File: src/rtl/mem_arb_pkg.sv
// Shared definitions for the memory arbiter family: FSM encoding, access
// direction constants and a one-hot to index helper.
package mem_arb_pkg;

   localparam int MAX_CH = 8;
   localparam int IDX_W  = 3;

   typedef enum logic [1:0] {
      ARB   = 2'd0,
      ISSUE = 2'd1,
      WAIT  = 2'd2,
      DONE  = 2'd3
   } state_t;

   localparam logic RD = 1'b0;
   localparam logic WR = 1'b1;

   function automatic logic [IDX_W-1:0] onehot_to_index(input logic [MAX_CH-1:0] oh);
      logic [IDX_W-1:0] idx;
      idx = '0;
      for (int i = 0; i < MAX_CH; i++) begin
         if (oh[i]) idx = idx | IDX_W'(i);
      end
      return idx;
   endfunction

endpackage

File: src/rtl/arb_select.sv
// Combinational winner selection: fixed priority (lowest index) or
// round-robin scanning upward from rr_ptr with wrap.
module arb_select
   import mem_arb_pkg::*;
#(
   parameter int N_CH = 3
) (
   input  logic [N_CH-1:0]  req,
   input  logic [IDX_W-1:0] rr_ptr,
   input  logic             mode,
   output logic [N_CH-1:0]  winner,
   output logic [IDX_W-1:0] win_idx
);

   logic [N_CH-1:0]   upper;
   logic [N_CH-1:0]   scan;
   logic [MAX_CH-1:0] win_ext;

   // Round-robin = lowest request at or above rr_ptr, else lowest overall.
   always_comb begin
      upper = '0;
      for (int i = 0; i < N_CH; i++) begin
         upper[i] = (IDX_W'(i) >= rr_ptr);
      end
      scan    = (mode && |(req & upper)) ? (req & upper) : req;
      winner  = scan & (~scan + N_CH'(1));
      win_ext = '0;
      win_ext[N_CH-1:0] = winner;
      win_idx = onehot_to_index(win_ext);
   end

endmodule

File: src/rtl/mem_arbiter_n.sv
// N-channel memory arbiter: serialises per-channel read/write requests onto
// one memory port and returns a one-cycle ack (plus read data) to the winner.
module mem_arbiter_n
   import mem_arb_pkg::*;
#(
   parameter int N_CH    = 3,
   parameter int ADDR_W  = 12,
   parameter int DATA_W  = 14,
   parameter int RD_LAT  = 1,
   parameter int RR_MODE = 0
) (
   input  logic                     clk,
   input  logic                     reset,
   input  logic [N_CH-1:0]          req,
   input  logic [N_CH-1:0]          req_wr,
   input  logic [N_CH*ADDR_W-1:0]   req_addr,
   input  logic [N_CH*DATA_W-1:0]   req_wdata,
   output logic [N_CH-1:0]          grant,
   output logic [N_CH-1:0]          ack,
   output logic [DATA_W-1:0]        rdata,
   output logic                     busy,
   output logic                     mem_re,
   output logic                     mem_we,
   output logic [ADDR_W-1:0]        mem_addr,
   output logic [DATA_W-1:0]        mem_wdata,
   input  logic [DATA_W-1:0]        mem_rdata
);

   localparam logic [1:0] LAT_LOAD = 2'(RD_LAT - 1);
   localparam logic       MODE     = 1'(RR_MODE != 0);

   state_t            state;
   logic              dir;
   logic [1:0]        lat_cnt;
   logic [IDX_W-1:0]  rr_ptr;
   logic [IDX_W-1:0]  rr_next;
   logic [IDX_W-1:0]  win_idx;
   logic [N_CH-1:0]   win_oh;
   logic [ADDR_W-1:0] sel_addr;
   logic [DATA_W-1:0] sel_wdata;
   logic              sel_wr;

   arb_select #(.N_CH(N_CH)) u_sel (
      .req     (req),
      .rr_ptr  (rr_ptr),
      .mode    (MODE),
      .winner  (win_oh),
      .win_idx (win_idx)
   );

   // Payload mux driven by the one-hot winner, so no index range issues.
   always_comb begin
      sel_addr  = '0;
      sel_wdata = '0;
      for (int i = 0; i < N_CH; i++) begin
         if (win_oh[i]) begin
            sel_addr  = sel_addr  | req_addr[i*ADDR_W +: ADDR_W];
            sel_wdata = sel_wdata | req_wdata[i*DATA_W +: DATA_W];
         end
      end
      sel_wr  = |(req_wr & win_oh);
      rr_next = (win_idx == IDX_W'(N_CH - 1)) ? '0 : win_idx + 1'b1;
   end

   always_ff @(posedge clk or negedge reset) begin
      if (!reset) begin
         state     <= ARB;
         grant     <= '0;
         ack       <= '0;
         rdata     <= '0;
         busy      <= 1'b0;
         mem_re    <= 1'b0;
         mem_we    <= 1'b0;
         mem_addr  <= '0;
         mem_wdata <= '0;
         dir       <= RD;
         rr_ptr    <= '0;
         lat_cnt   <= '0;
      end else begin
         mem_re <= 1'b0;
         mem_we <= 1'b0;
         ack    <= '0;
         case (state)
            ARB: begin
               if (|req) begin
                  grant     <= win_oh;
                  mem_addr  <= sel_addr;
                  mem_wdata <= sel_wdata;
                  dir       <= sel_wr;
                  mem_we    <= (sel_wr == WR);
                  mem_re    <= (sel_wr == RD);
                  rr_ptr    <= rr_next;
                  busy      <= 1'b1;
                  state     <= ISSUE;
               end
            end
            ISSUE: begin
               if (dir == WR) begin
                  ack   <= grant;
                  state <= DONE;
               end else if (RD_LAT == 1) begin
                  lat_cnt <= LAT_LOAD;
                  rdata   <= mem_rdata;
                  ack     <= grant;
                  state   <= DONE;
               end else begin
                  lat_cnt <= LAT_LOAD;
                  state   <= WAIT;
               end
            end
            // Leaving WAIT on the last count so read data lands on DONE entry.
            WAIT: begin
               lat_cnt <= lat_cnt - 1'b1;
               if (lat_cnt == 2'd1) begin
                  rdata <= mem_rdata;
                  ack   <= grant;
                  state <= DONE;
               end
            end
            DONE: begin
               grant <= '0;
               busy  <= 1'b0;
               state <= ARB;
            end
            default: state <= ARB;
         endcase
      end
   end

endmodule

File: config.mk
export PLATFORM = ihp-sg13g2
export DESIGN_NAME = mem_arbiter_n
export DESIGN_NICKNAME = d
export VERILOG_FILES = /design/src/rtl/mem_arb_pkg.sv /design/src/rtl/arb_select.sv /design/src/rtl/mem_arbiter_n.sv
export SDC_FILE = /design/constraint.sdc
export NUM_CORES = 1
export LEC_CHECK = 0
export ABC_AREA = 1
export BUFFER_PORTS_ARGS = -buffer_cell sg13g2_buf_2
export CELL_PAD_IN_SITES_DETAIL_PLACEMENT = 0
export CELL_PAD_IN_SITES_GLOBAL_PLACEMENT = 2
export CORE_MARGIN = 20
export CORE_UTILIZATION = 30
export DETAILED_ROUTE_END_ITERATION = 7
export GPL_TIMING_DRIVEN = 0
export PLACE_DENSITY_LB_ADDON = 0.1
export SYNTH_ARGS = -nofsm -noshare
export SYNTH_HDL_FRONTEND = slang
export SYNTH_SLANG_ARGS = --single-unit
File: constraint.sdc
create_clock -name clk -period 2.5 [get_ports clk]
set_input_delay 0.25 -clock clk [delete_from_list [all_inputs] [get_ports clk]]
set_output_delay 0.25 -clock clk [all_outputs]
set_load 0.01 [all_outputs]
=== After elaboration in Yosys (flattened, before gate mapping) ===
Index checks and enable logic that the tools add are counted.

* Output and inout bits: 49
* Word-level logic and storage cells: 62
* Input bits: 100
* Flip-flop bits (word level): 54

* Multiplexer cells: 24
* Equal/unequal tests: 7
* Reduce and logical (&&, ||, !) cells: 10
* $add $sub $neg: 2
* Bitwise gates (word level): 8

{| class="wikitable"
|+ Operators with widths
! operator !! count
|-
| $mux W14 || 5
|-
| $mux W12 || 3
|-
| $or A14 B14 Y14 || 2
|-
| $pmux W14 S2 || 1
|-
| $or A12 B12 Y12 || 2
|-
| $pmux W3 S2 || 2
|-
| $pmux W2 S4 || 1
|-
| $reduce_and A2 Y1 || 4
|-
| $and A3 B3 Y3 || 2
|-
| $mux W2 || 3
|-
| $mux W3 || 2
|-
| $ne A2 B2 Y1 const B || 3
|-
| $reduce_or A3 Y1 || 2
|-
| $mux W1 || 5
|-
| $eq A2 B1 Y1 const B || 2
|-
| $eq A2 B2 Y1 const B || 2
|-
| $pmux W2 S2 || 1
|-
| $reduce_bool A2 Y1 || 2
|-
| $add A3 B1 Y3 const B || 1
|-
| $not A3 Y3 || 1
|-
| $reduce_and A3 Y1 || 1
|-
| $logic_not A2 Y1 || 1
|-
| $pmux W1 S2 || 1
|-
| $sub A2 B1 Y2 const B || 1
|-
| $not A1 Y1 || 1
|}

=== Depth between registers and ports, before layout ===
Gate-level depths: netlist of the first run.

* Word-level depth: 8
* Depth in mapped cells: 8
* Mapped depth without buffers: 7

=== Cells and area by module ===
A second synthesis of the first run with hierarchy kept.

* Cells, all modules: 359
* Area total of the unflattened synthesis: 5470.4 µm²

{| class="wikitable"
|+ Modules (own cells, without submodules)
! module !! area each (µm²) !! cells each !! times used
|-
| mem_arbiter_n || 5285.3 || 337 || 1
|-
| arb_select || 185.1 || 22 || 1
|}

=== Least setup slack after synthesis of the first run ===
Ideal clock, no wire load.

* Path kind: input-to-reg
* Start: input port req[2]
* End: register mem_addr[0]
* Setup time: 117 ps
* Cell stages on the path: 7
* Buffers on the path: 1
* Data arrival time: 807 ps
* Path slack: 1576 ps
* Cell sequence: inv_4 -> nor3_2 -> buf_8 -> nand2_2 -> nand2_1 -> nand2_1 -> nand2_1

* Word-level cells in the longest chain between the ends: 4

{| class="wikitable"
|+ RTL lines
! element !! line !! source
|-
| start: declaration || mem_arbiter_n.sv:14 || <nowiki>input logic [N_CH-1:0] req,</nowiki>
|-
| $not A3 Y3 || arb_select.sv:26 || <nowiki>winner = scan & (~scan + N_CH'(1));</nowiki>
|-
| $add A3 B1 Y3 || arb_select.sv:26 ||
|-
| $and A3 B3 Y3 || arb_select.sv:26 ||
|-
| $mux W12 || mem_arbiter_n.sv:56 || <nowiki>if (win_oh[i]) begin</nowiki>
|-
| end signal: assignment || mem_arbiter_n.sv:87 || <nowiki>mem_addr <= sel_addr;</nowiki>
|-
| end: declaration || mem_arbiter_n.sv:24 || <nowiki>output logic [ADDR_W-1:0] mem_addr,</nowiki>
|}

Several ways; a longest one is shown, not always the timed one.
A chain may end at the register's enable or synchronous reset.

=== Worst setup path after layout of the first run ===
* Start: register state[0]
* End: register mem_addr[7]

* Word-level cells in the longest chain between the ends: 2

{| class="wikitable"
|+ RTL lines
! element !! line !! source
|-
| start: declaration || mem_arbiter_n.sv:32 || <nowiki>state_t state;</nowiki>
|-
| start signal: assignment || mem_arbiter_n.sv:67 || <nowiki>state <= ARB;</nowiki>
|-
| start signal: assignment || mem_arbiter_n.sv:94 || <nowiki>state <= ISSUE;</nowiki>
|-
| start signal: assignment || mem_arbiter_n.sv:100 || <nowiki>state <= DONE;</nowiki>
|-
| $logic_not A2 Y1 || mem_arbiter_n.sv:83 || <nowiki>case (state)</nowiki>
|-
| $reduce_and A2 Y1 (no line) || - ||
|}

Every way passes these cells.

==> metrics.md, run 1 <==
| Metric | Value |
|---|---|
| ANT cells | `0` |
| Synth top area cells | `dfrbpq_1 (50%), nand2_1 (26%), nor2b_1 (10%)` |
| Worst-skew pair later-pin latency | `0.24 ns` |
| Post-CTS Setup Inserts | `0` |
| Mean Syn Cell Area | `14.1 um^2` |
| Flop pwr share | `56.4%` |
| Die Wd | `172 um` |
| Critical Path Max Stage Delay | `0.23 ns` |
| Fmax | `811 MHz` |
| Total GRT Usage | `6.75%` |
| Fin Setup TNS | `0 ns` |
| Share of layout cells above drive strength 1 | `33.6%` |
| Crit share post-route | `49.3%` |
| Clock sink total | `54` |
| Metal4 wire len | `29 um` |
| Tmin final | `1.23 ns` |
| WS Path Type | `flop to flop` |
| First-pass GRT wire length | `21.4 mm` |
| Internal Power | `0.00231 W` |
| Netlist cell types | `21` |
| Nets@finish | `660` |
| # DRC | `0` |
| Sw Pwr | `0.000897 W` |
| Sequential-to-total area share from yosys stat | `50.3%` |
| Final Hold Fails | `0` |
| Slew headroom | `89.7%` |
| GP Congestion | `0.549` |
| Power share of the clock group | `10.3%` |
| Buf/Inv on CP | `5` |
| Total gr overflow | `0` |
| Metal2 Routed Length | `7.55 mm` |
| Cell taking the most area after synthesis | `dfrbpq_1` |
| Combinational share of power | `33.2%` |
| Worst Path Arrival | `1.36 ns` |
| Pin count of the biggest net entering global routing | `9` |
| Starting Density | `31.0%` |
| HP Class | `input port to flop` |
| Pins over their fanout limit | `0` |
| DRT iter0 DRCs | `83` |
| Vias | `2687` |
| Core ar. | `17000 um^2` |
| Placed cell area | `6800 um^2` |
| Syn Nets | `474` |
| P_leak | `649 nW` |
| Final instance area | `6940 um^2` |
| Clock buffer count from CTS | `9` |
| P&R area growth vs syn | `31.9%` |
| Io pins | `149` |
| Synthesis-stage register bit count | `54` |
| Worst IR Drop VDD | `5.13 mV` |
| Crit-path max FO | `8` |
| CTS Hold Bufs | `0` |
| Crit path max-delay family | `buffers and inverters` |
| Drt first pass iters | `4` |
| RSZ-0062 raised after global routing | `no` |
| Tap Cells | `0` |
| H-tree levels | `3` |
| Final Max Tran Viols | `0` |
| Status | `completed` |
| Mapped Cells | `374` |
| Die Footprint | `29700 um^2` |
| Worst setup EP type | `flop` |
| Vias in the first global route | `3054` |
| Max-Cap Viols | `0` |
| Critical path required time | `2.63 ns` |
| WL final | `14.5 mm` |
| Clk slew on worst S/H paths | `0.05 ns` |
| Critical path's slowest cell | `dfrbpq_1` |
| Root buf cell | `buf_4` |
| PostCTS Resize Cnt | `0` |
| Total power | `0.00321 W` |
| Final HPWL DP | `11.9 mm` |
| CP Launch Type | `flop` |
| Fin Clk Skew | `0.00413 ns` |
| Vias/cell | `4.80` |
| Post-DRT Antenna Nets | `0` |
| Synthesis Warnings | `1` |
| Post-synth top area share | `50.3%` |
| Final setup violation count | `0` |
| Critical Path, Cell by Cell | `nor2_2 -> inv_1 -> a21oi_2 -> inv_2 -> buf_1 -> buf_2 -> buf_1 -> nand2_1 -> nand2_1` |
| Slew @ Worst Pin | `0.259 ns` |
| Initial antenna violation count | `0` |
| CTS tree | `done` |
| Worst-case clock buffer depth | `2` |
| # rows | `34` |
| Post-Synthesis Cell Area | `5260 um^2` |
| Wire length on Metal3 | `6.89 mm` |
| P per Cell Area | `462 nW/um^2` |
| Routed len/inst | `25.8 um` |
| Switching share of power | `28.0%` |
| Number of port buffers | `148` |
| Die Ht | `172 um` |
per-stage QoR:
stage                     std cells  setup slack [ns]  utilization (%)  hold WS (ns)
after global placement          522              1.24             38.9         0.276
after CTS                       560              1.24             40.9         0.169
after detailed placement        549             0.992             40.1         0.279
after global routing            560              1.15             40.9         0.151
final                           560              1.27             40.9         0.180
after floorplan                 374              1.58                -         0.269
power by group through the flow:
stage / Sequential (W) / Clock (W) / Combinational, W
6_report: 0.00181 / 0.000331 / 0.00107
5_1_grt: 0.00184 / 0.000371 / 0.00122
4_1_cts: 0.00181 / 0.000344 / 0.00111
3_5_place_dp: 0.00183 / 0 / 0.00110
3_3_place_gp: 0.00182 / 0 / 0.00106
2_1_floorplan: 0.00188 / 0 / 0.000511
worst paths after layout:
check | from | end | slack (ns) | cells after the start
min | mem_rdata[0] | rdata[0] | 0.18 | 3
min in group asynchronous | reset | rdata[7] | 0.31 | 2
max | state[0] | mem_addr[7] | 1.27 | 9
min reg2reg | grant[0] | ack[0] | 0.29 | 1
max in group asynchronous | reset | mem_addr[9] | 1.62 | 4
max reg2reg | state[0] | mem_addr[7] | 1.27 | 9
registers in the layout, summed over array words and instances (netlist names):
name	cells
lat_cnt	2
state	2
mem_wdata	14
ack	3
rdata	14
mem_addr	12
dir	1
mem_re	1
busy	1
grant	3
mem_we	1
cells in the mapped netlist:
| master | instances |
|---|---|
| a21oi_2 | 1 |
| inv_4 | 1 |
| nor2_1 | 4 |
| buf_1 | 4 |
| a21o_1 | 1 |
| dfrbpq_1 | 54 |
| nand2_1 | 192 |
| nand3_1 | 17 |
| nor3_2 | 1 |
| and3_1 | 1 |
| nor2_2 | 2 |
| inv_1 | 7 |
| nor2b_1 | 58 |
| a21oi_1 | 1 |
| inv_2 | 1 |
| nand2_2 | 13 |
| buf_8 | 3 |
| nand3b_1 | 1 |
| buf_4 | 1 |
| o21ai_1 | 3 |
| buf_2 | 8 |
placed cells by master (no fill, tap or decap):
cell and n:
buf_1 31, nor2b_1 58, o21ai_1 3, inv_1 9, nand2_1 192, nand2_2 13
inv_4 1, buf_8 3, nor2_1 4, buf_4 10, a21oi_1 1, nand3b_1 1
dfrbpq_1 54, nor3_2 1, and3_1 1, nor2_2 2, buf_2 156, a21o_1 1
a21oi_2 1, nand3_1 17, inv_2 1
worst min-delay path, cell delays in order:
cell     delay, ns
buf_2         0.06
nand3_1       0.04
nand2_1       0.04
cell families (layout without fill, tap and decap cells):
logic type,Yosys count,in the layout,share of synthesized area (%)
AND/OR/NAND/NOR,289,289,43.9
flip-flops,54,54,50.3
buffers and inverters,25,211,4.62
AO/OA/AOI/OAI,6,6,1.21
area by class of cell:
| class | count | area, um^2 |
|---|---|---|
| buffer | 16 | 187 |
| clock inverter | 2 | 10.9 |
| inverter | 9 | 56.2 |
| timing repair buffer | 175 | 1540 |
| clock buffer | 9 | 131 |
| fill | 1150 | 10000 |
| sequential | 54 | 2650 |
| multi-input combinational | 295 | 2370 |
routing by layer:
layer | up-vias | track usage [%] | share of wire, %
Metal4 | 0 | 0 | 0.20
Metal5 | - | 0 | 0
Metal3 | 7 | 11.5 | 48
Metal2 | 1124 | 16.0 | 52
Metal1 | 1556 | - | -
Note: power is estimated with default switching activity, not from simulation.
==> inputs of run 2 (changes only) <==
--- a/config.mk
+++ b/config.mk
@@ -5,12 +5,12 @@
 export SDC_FILE = /design/constraint.sdc
 export NUM_CORES = 1
 export LEC_CHECK = 0
-export ABC_AREA = 1
+export ABC_AREA = 0
 export BUFFER_PORTS_ARGS = -buffer_cell sg13g2_buf_2
 export CELL_PAD_IN_SITES_DETAIL_PLACEMENT = 0
 export CELL_PAD_IN_SITES_GLOBAL_PLACEMENT = 2
 export CORE_MARGIN = 20
-export CORE_UTILIZATION = 30
+export CORE_UTILIZATION = 27
 export DETAILED_ROUTE_END_ITERATION = 7
 export GPL_TIMING_DRIVEN = 0
 export PLACE_DENSITY_LB_ADDON = 0.1
==> constraint.sdc (replaced) <==
create_clock -name clk -period 1.1 [get_ports clk]
set_input_delay 0.11 -clock clk [delete_from_list [all_inputs] [get_ports clk]]
set_output_delay 0.11 -clock clk [all_outputs]
set_load 0.01 [all_outputs]
==> run 2 against run 1 <==
  * Worst hold slack worse by 0.12 ns
  * Non-clock buffer count is 22 higher
  * Clock skew hardly changed
  * Clock power is 130% higher
  * Largest cell class unchanged
  * Largest power group unchanged
  * Highest routed layer unchanged
==> metrics.md, run 2 <==
| Metric | Value |
|---|---|
| Critical path's slowest cell | `dfrbpq_1 (unchanged)` |
| Worst IR Drop VDD | `7.18 mV (was 5.13 mV)` |
| Cell taking the most area after synthesis | `dfrbpq_1 (unchanged)` |
| Root buf cell | `buf_4 (unchanged)` |
| Die Footprint | `31600 um^2 (was 29700 um^2)` |
| Sw Pwr | `0.00216 W (was 0.000897 W)` |
| Main combinational cell family by area after synthesis | `compound AO/OA/AOI/OAI gates (was simple AND/OR/NAND/NOR gates)` |
| Die Wd | `178 um (was 172 um)` |
| ANT cells | `0 (unchanged)` |
| Worst setup EP type | `flop (unchanged)` |
| Initial antenna violation count | `0 (unchanged)` |
| Starting Density | `28.2% (was 31.0%)` |
| Crit-path max FO | `8 (unchanged)` |
| P_leak | `735 nW (was 649 nW)` |
| Routed len/inst | `34.5 um (was 25.8 um)` |
| CTS tree | `done (unchanged)` |
| Critical path required time | `1.22 ns (was 2.63 ns)` |
| Post-synthesis xor/xnor area fraction | `0% (unchanged)` |
| Worst Path Arrival | `1.16 ns (was 1.36 ns)` |
| First-pass GRT wire length | `23.4 mm (was 21.4 mm)` |
| CP Launch Type | `flop (unchanged)` |
| Final Hold Fails | `0 (unchanged)` |
| Dpl cells | `464 (was 549)` |
| Post-synth top area share | `51.7% (was 50.3%)` |
| WL final | `16.4 mm (was 14.5 mm)` |
| Post-Synthesis Cell Area | `5110 um^2 (was 5260 um^2)` |
| Critical Path, Cell by Cell | `buf_4 -> buf_8 -> nor2b_2 -> a22oi_1 -> buf_8 -> buf_16 -> buf_8 -> mux2_1 (was nor2_2 -> inv_1 -> a21oi_2 -> inv_2 -> buf_1 -> buf_2 -> buf_1 -> nand2_1 -> nand2_1)` |
| Post-synth top flop | `dfrbpq_1 (unchanged)` |
| # rows | `35 (was 34)` |
| Largest regs | `mem_wdata (14), rdata (14), mem_addr (12) (unchanged)` |
| Mux contribution to synthesized area | `4.97% (was 0%)` |
| Max-Cap Viols | `0 (unchanged)` |
| Worst-case clock buffer depth | `2 (unchanged)` |
| P per Cell Area | `1150 nW/um^2 (was 462 nW/um^2)` |
| Final cell count without fillers | `476 (was 560)` |
| GP Congestion | `0.535 (was 0.549)` |
| Synthesis Warnings | `1 (unchanged)` |
| Core ar. | `18200 um^2 (was 17000 um^2)` |
| Flop pwr share | `51.9% (was 56.4%)` |
| Tap Cells | `0 (unchanged)` |
| Synth top cells by count | `o21ai_1 (60), dfrbpq_1 (54), a221oi_1 (29), nand2b_1 (28), nand3_1 (26) (was nand2_1 (192), nor2b_1 (58), dfrbpq_1 (54), nand3_1 (17), nand2_2 (13))` |
| Vias/cell | `5.71 (was 4.80)` |
| Simple-gate share of the synthesized area | `14.5% (was 43.9%)` |
| Clock sink total | `54 (unchanged)` |
| HP Class | `input port to flop (unchanged)` |
| Most frequent cells in the layout | `buf_2 (154), o21ai_1 (60), dfrbpq_1 (54) (was nand2_1 (192), buf_2 (156), nor2b_1 (58))` |
| H-tree levels | `3 (unchanged)` |
| Pins over their fanout limit | `0 (unchanged)` |
| Filler instances | `1187 (was 1150)` |
| Netlist cell types | `25 (was 21)` |
| Worst-skew pair later-pin latency | `0.24 ns (about the same)` |
| Status | `completed (unchanged)` |
| Power share of the clock group | `9.4% (was 10.3%)` |
| Clk slew on worst S/H paths | `0.05 ns (about the same)` |
| Share of layout cells above drive strength 1 | `39.3% (was 33.6%)` |
| Total GRT Usage | `6.95% (was 6.75%)` |
| Mean Syn Cell Area | `18.1 um^2 (was 14.1 um^2)` |
| Drt first pass iters | `4 (unchanged)` |
| WS Path Type | `flop to flop (unchanged)` |
| # DRC | `0 (unchanged)` |
| Critical Path Max Stage Delay | `0.19 ns (was 0.23 ns)` |
| Die Ht | `178 um (was 172 um)` |
| Mapped Cells | `282 (was 374)` |
| Slew headroom | `89.4% (was 89.7%)` |
| Number of port buffers | `146 (was 148)` |
| Final HPWL DP | `13.3 mm (was 11.9 mm)` |
| P&R area growth vs syn | `37.7% (was 31.9%)` |
| Io pins | `149 (unchanged)` |
| Crit share post-route | `94.6% (was 49.3%)` |
| Post-synthesis compound-gate area fraction | `21.1% (was 1.21%)` |
| Syn Nets | `382 (was 474)` |
| Tmin final | `1.04 ns (was 1.23 ns)` |
| Wire length on Metal3 | `7.89 mm (was 6.89 mm)` |
| CTS Hold Bufs | `0 (unchanged)` |
| Synthesis-stage register bit count | `54 (unchanged)` |
| Nets@finish | `576 (was 660)` |
| DRT iter0 DRCs | `91 (was 83)` |
| Vias | `2717 (was 2687)` |
| Most numerous cell in the Yosys netlist | `o21ai_1 (was nand2_1)` |
| Commonest non-fill, non-tap cell in the layout | `buf_2 (was nand2_1)` |
| Clock buffer count from CTS | `9 (unchanged)` |
| Internal Power | `0.00595 W (was 0.00231 W)` |
| Setup ws final | `0.0595 ns (was 1.27 ns)` |
| Switching share of power | `26.6% (was 28.0%)` |
| Hold WS | `0.0609 ns (was 0.180 ns)` |
| Combinational share of power | `38.8% (was 33.2%)` |
| Sequential-to-total area share from yosys stat | `51.7% (was 50.3%)` |
| Dpl ws | `-0.381 ns (was 0.992 ns)` |
| Vias in the first global route | `3095 (was 3054)` |
| Final setup violation count | `0 (unchanged)` |
| Synth top area cells | `dfrbpq_1 (52%), o21ai_1 (11%), a221oi_1 (8.2%) (was dfrbpq_1 (50%), nand2_1 (26%), nor2b_1 (10%))` |
| Post-DRT Antenna Nets | `0 (unchanged)` |
| Fin Clk Skew | `0.00414 ns (was 0.00413 ns)` |
| Total gr overflow | `0 (unchanged)` |
| Fmax | `961 MHz (was 811 MHz)` |
| Metal4 wire len | `51 um (was 29 um)` |
| Pin count of the biggest net entering global routing | `9 (unchanged)` |
| Metal2 Routed Length | `8.49 mm (was 7.55 mm)` |
| Final Max Tran Viols | `0 (unchanged)` |
| Slew @ Worst Pin | `0.266 ns (was 0.259 ns)` |
| Cell mode on critical path | `buf_8` |
[run 2: cell count changes after synthesis, sizes merged, moves of 3 or more]
cell    change
nand2     -204
o21ai      +57
nor2b      -48
a221oi     +29
nand2b     +28
buf        +14
mux2       +14
nand3       +9
inv         -6
a22oi       +5
and2        +3
[run 2: worst paths after layout]
check / from / end / slack (ns) / cells after the start
hold / removal: mem_rdata[6] / rdata[6] / 0.06 / 2
setup / recovery: state[0] / rdata[10] / 0.06 / 8
hold reg to reg: mem_wdata[9] / mem_wdata[9] / 0.30 / 2
setup reg to reg: state[0] / rdata[10] / 0.06 / 8
max in group asynchronous: reset / mem_addr[2] / 0.52 / 3
min in group asynchronous: reset / state[0] / 0.25 / 2
[run 2: what timing repair did]
action,in CTS,in global routing
setup endpoints to repair,37,25
hold endpoints to repair,0,0
setup buffers,1,1
resized for setup,23,7
pin swaps,2,2
[run 2: metrics by stage]
stage	setup TNS [ns]	area [um^2]	utilization [%]	total power [W]
4_1_cts	0	6970	38.4	0.00809
6_report	0	7040	38.8	0.00810
5_1_grt	-0.00680	7040	38.8	0.00859
3_5_place_dp	-9.14	6700	36.9	0.00707
2_1_floorplan	0	5110	-	0.00577
3_3_place_gp	0	6440	35.5	0.00694
[run 2: power by group through the flow]
| stage | Sequential [W] | Clock (W) | Combinational, W |
|---|---|---|---|
| detailed placement | 0.00425 | 0 | 0.00282 |
| finish | 0.00420 | 0.000759 | 0.00314 |
| global route | 0.00427 | 0.000867 | 0.00345 |
| CTS | 0.00421 | 0.000804 | 0.00307 |
| floorplan | 0.00437 | 0 | 0.00140 |
| global placement | 0.00423 | 0 | 0.00272 |
[run 2: cell families after synthesis]
kind of cell / after synthesis
flip-flops: 54
multiplexers: 14
AND/OR/NAND/NOR: 81
buffers and inverters: 33
AO/OA/AOI/OAI: 100
[run 2: layout make-up]
type                    instances  area, um^2  share of cell area (%)
inverters                       3        16.3                   0.232
clock inverters                 2        10.9                   0.155
plain buffers                  29         406                    5.77
repair buffers                184        1750                    24.9
multi-input cells             195        2080                    29.5
flip-flops and latches         54        2650                    37.6
clock buffers                   9         131                    1.86
[run 2: critical path: cells and delay by family (launching register included)]
kind | cells | cell delay [ns]
flops | 1 | 0.19
compound gates | 1 | 0.12
buf+inv | 5 | 0.44
simple gates | 1 | 0.03
mux | 1 | 0.15
[run 2: metal layers]
layer	track usage [%]	vias to the layer above	share of wire, %
Metal1	-	1472	-
Metal2	16.1	1228	52
Metal3	12.1	17	48
Metal4	0	0	0.31
Metal5	0	-	0
==> inputs of run 3 (changes only) <==
--- a/config.mk
+++ b/config.mk
@@ -13,7 +13,7 @@
 export CORE_UTILIZATION = 27
 export DETAILED_ROUTE_END_ITERATION = 7
 export GPL_TIMING_DRIVEN = 0
-export PLACE_DENSITY_LB_ADDON = 0.1
+export PLACE_DENSITY = 0.86
 export SYNTH_ARGS = -nofsm -noshare
 export SYNTH_HDL_FRONTEND = slang
 export SYNTH_SLANG_ARGS = --single-unit
==> run 3 against run 2 <==
  * Flip-flop and latch count is the same
  * Sequential power about the same
  * Critical path type unchanged
  * Global-route usage fell by 0.057 points
  * Highest routed layer unchanged
  * Via count increased by 2.7%
==> metrics.md, run 3 (synthesis results as in run 2) <==
| Metric | Value |
|---|---|
| Fin Clk Skew | `0.00452 ns (was 0.00414 ns)` |
| ANT cells | `0 (unchanged)` |
| Total GRT Usage | `6.89% (was 6.95%)` |
| Crit-path max FO | `8 (unchanged)` |
| Vias/cell | `5.80 (was 5.71)` |
| Worst IR Drop VDD | `11.6 mV (was 7.18 mV)` |
| Switching share of power | `26.8% (was 26.6%)` |
| GP Congestion | `0.584 (was 0.535)` |
| Final cell count without fillers | `481 (was 476)` |
| HP Class | `input port to flop (unchanged)` |
| Worst-case clock buffer depth | `2 (unchanged)` |
| Number of port buffers | `146 (unchanged)` |
| Critical path required time | `1.22 ns (about the same)` |
| Clk slew on worst S/H paths | `0.05 ns (about the same)` |
| H-tree levels | `3 (unchanged)` |
| Slew headroom | `89.0% (was 89.4%)` |
| Reg2Reg Capture Point | `mem_wdata[9] (was rdata[10])` |
| Starting Density | `28.2% (unchanged)` |
| Clock buffer count from CTS | `9 (unchanged)` |
| Filler instances | `1185 (was 1187)` |
| Dpl ws | `-0.344 ns (was -0.381 ns)` |
| WL final | `16.2 mm (was 16.4 mm)` |
| Drt first pass iters | `4 (unchanged)` |
| Share of layout cells above drive strength 1 | `39.3% (about the same)` |
| Total gr overflow | `0 (unchanged)` |
| Final Max Tran Viols | `0 (unchanged)` |
| Die Wd | `178 um (unchanged)` |
| Max-Cap Viols | `0 (unchanged)` |
| First-pass GRT wire length | `23.4 mm (about the same)` |
| Final instance area | `7040 um^2 (about the same)` |
| Flop pwr share | `52.2% (was 51.9%)` |
| Commonest non-fill, non-tap cell in the layout | `buf_2 (unchanged)` |
| DRT iter0 DRCs | `118 (was 91)` |
| WS Path Type | `flop to flop (unchanged)` |
| Root buf cell | `buf_4 (unchanged)` |
| Nets@finish | `581 (was 576)` |
| Routed len/inst | `33.7 um (was 34.5 um)` |
| P_leak | `735 nW (about the same)` |
| CTS Hold Bufs | `0 (unchanged)` |
| # rows | `35 (unchanged)` |
| CTS tree | `done (unchanged)` |
| Die Ht | `178 um (unchanged)` |
| Power share of the clock group | `9.2% (was 9.4%)` |
| P&R area growth vs syn | `37.6% (was 37.7%)` |
| Vias in the first global route | `3134 (was 3095)` |
| Fmax | `957 MHz (was 961 MHz)` |
| Slew @ Worst Pin | `0.277 ns (was 0.266 ns)` |
| Final setup violation count | `0 (unchanged)` |
| Tmin final | `1.05 ns (was 1.04 ns)` |
| Hold WS | `0.0555 ns (was 0.0609 ns)` |
| Crit share post-route | `95.0% (was 94.6%)` |
| Final HPWL DP | `13.2 mm (was 13.3 mm)` |
| Placed cell area | `6700 um^2 (unchanged)` |
| Post-DRT Antenna Nets | `0 (unchanged)` |
| Worst r2r path cells | `8 (unchanged)` |
| Final Hold Fails | `0 (unchanged)` |
| Worst Path Arrival | `1.17 ns (was 1.16 ns)` |
| Internal Power | `0.00590 W (was 0.00595 W)` |
| Setup ws final | `0.0547 ns (was 0.0595 ns)` |
| Flop2flop setup slack | `0.05 ns (was 0.06 ns)` |
| Status | `completed (unchanged)` |
| Worst-skew pair later-pin latency | `0.24 ns (about the same)` |
| Most frequent cells in the layout | `buf_2 (157), o21ai_1 (60), dfrbpq_1 (54) (was buf_2 (154), o21ai_1 (60), dfrbpq_1 (54))` |
| CP Launch Type | `flop (unchanged)` |
| Hold EP | `rdata[8] (was rdata[6])` |
| Largest regs | `mem_wdata (14), rdata (14), mem_addr (12) (unchanged)` |
| Vias | `2791 (was 2717)` |
| Pins over their fanout limit | `0 (unchanged)` |
| Combinational share of power | `38.6% (was 38.8%)` |
| Reg2reg start | `state[0] (unchanged)` |
| P per Cell Area | `1150 nW/um^2 (about the same)` |
| Worst setup EP type | `flop (unchanged)` |
| Pin count of the biggest net entering global routing | `9 (unchanged)` |
| Io pins | `149 (unchanged)` |
| Die Footprint | `31600 um^2 (unchanged)` |
| Worst Hold Launch | `mem_rdata[8] (was mem_rdata[6])` |
| Core ar. | `18200 um^2 (unchanged)` |
| Sw Pwr | `0.00217 W (was 0.00216 W)` |
| Clock sink total | `54 (unchanged)` |
| Tap Cells | `0 (unchanged)` |
| Dpl cells | `464 (unchanged)` |
| # DRC | `0 (unchanged)` |
| Initial antenna violation count | `0 (unchanged)` |
| Cells on Worst Hold Path | `2 (unchanged)` |
run 3: cell count changes in the layout (fill, tap and decap cells not counted), sizes merged:
cell	delta
buf	+5
run 3: final cells by class:
cell class	instances	area [um^2]	area share (%)
Buffer	29	383	5.44
Clock buffer	9	131	1.86
Clock inverter	2	10.9	0.155
Inverter	3	16.3	0.232
Multi-Input combinational cell	195	2080	29.6
Sequential cell	54	2650	37.6
Timing Repair Buffer	189	1770	25.2
run 3: what timing repair did:
action / 4_1_cts / 5_1_grt
endpoints found under the setup margin: 39 / 24
setup buffers: 2 / 5
pin swaps: 2 / 4
resized for setup: 20 / 8
run 3: worst max-delay path by stage:
stage | slack, ns | startpoint | depth (start not counted) | to
after floorplan | 0.21 | state[1] | 6 | rdata[10]
after global placement | 0.06 | reset | 1 | mem_addr[10]
after detailed placement | -0.34 | state[0] | 9 | mem_wdata[9]
after CTS | 0.01 | state[0] | 9 | mem_addr[0]
after global routing | -0.004 | state[0] | 8 | mem_addr[5]
final | 0.05 | state[0] | 8 | mem_wdata[9]
run 3: metal layers:
metal   share of wire, %  routed length, um  vias up  track usage (%)
Metal5                 0                  0        -                0
Metal4              0.81                132        0                0
Metal3                46               7440       38             11.4
Metal2                53               8660     1270             16.7
Metal1                 -                  -     1483                -
run 3: critical path: stages (launching register included):
cell and delay (ns):
dfrbpq_1 0.18, buf_4 0.07, buf_8 0.08, or2_1 0.14
buf_8 0.11, buf_2 0.09, buf_8 0.09, o21ai_1 0.10
o21ai_1 0.06
run 3: power by group through the flow:
| stage | Sequential, W | Combinational, W | Clock (W) |
|---|---|---|---|
| final | 0.00421 | 0.00311 | 0.000743 |
| after floorplan | 0.00437 | 0.00140 | 0 |
| after global placement | 0.00423 | 0.00267 | 0 |
| after CTS | 0.00422 | 0.00305 | 0.000777 |
| after detailed placement | 0.00426 | 0.00281 | 0 |
| after global routing | 0.00428 | 0.00343 | 0.000845 |
run 3: through the flow:
stage,power [W],setup TNS [ns],util [%]
final,0.00807,0,38.7
after global placement,0.00690,0,35.5
after global routing,0.00855,-0.00800,38.7
after CTS,0.00804,0,38.3
after detailed placement,0.00707,-8.64,36.9
after floorplan,0.00577,0,-
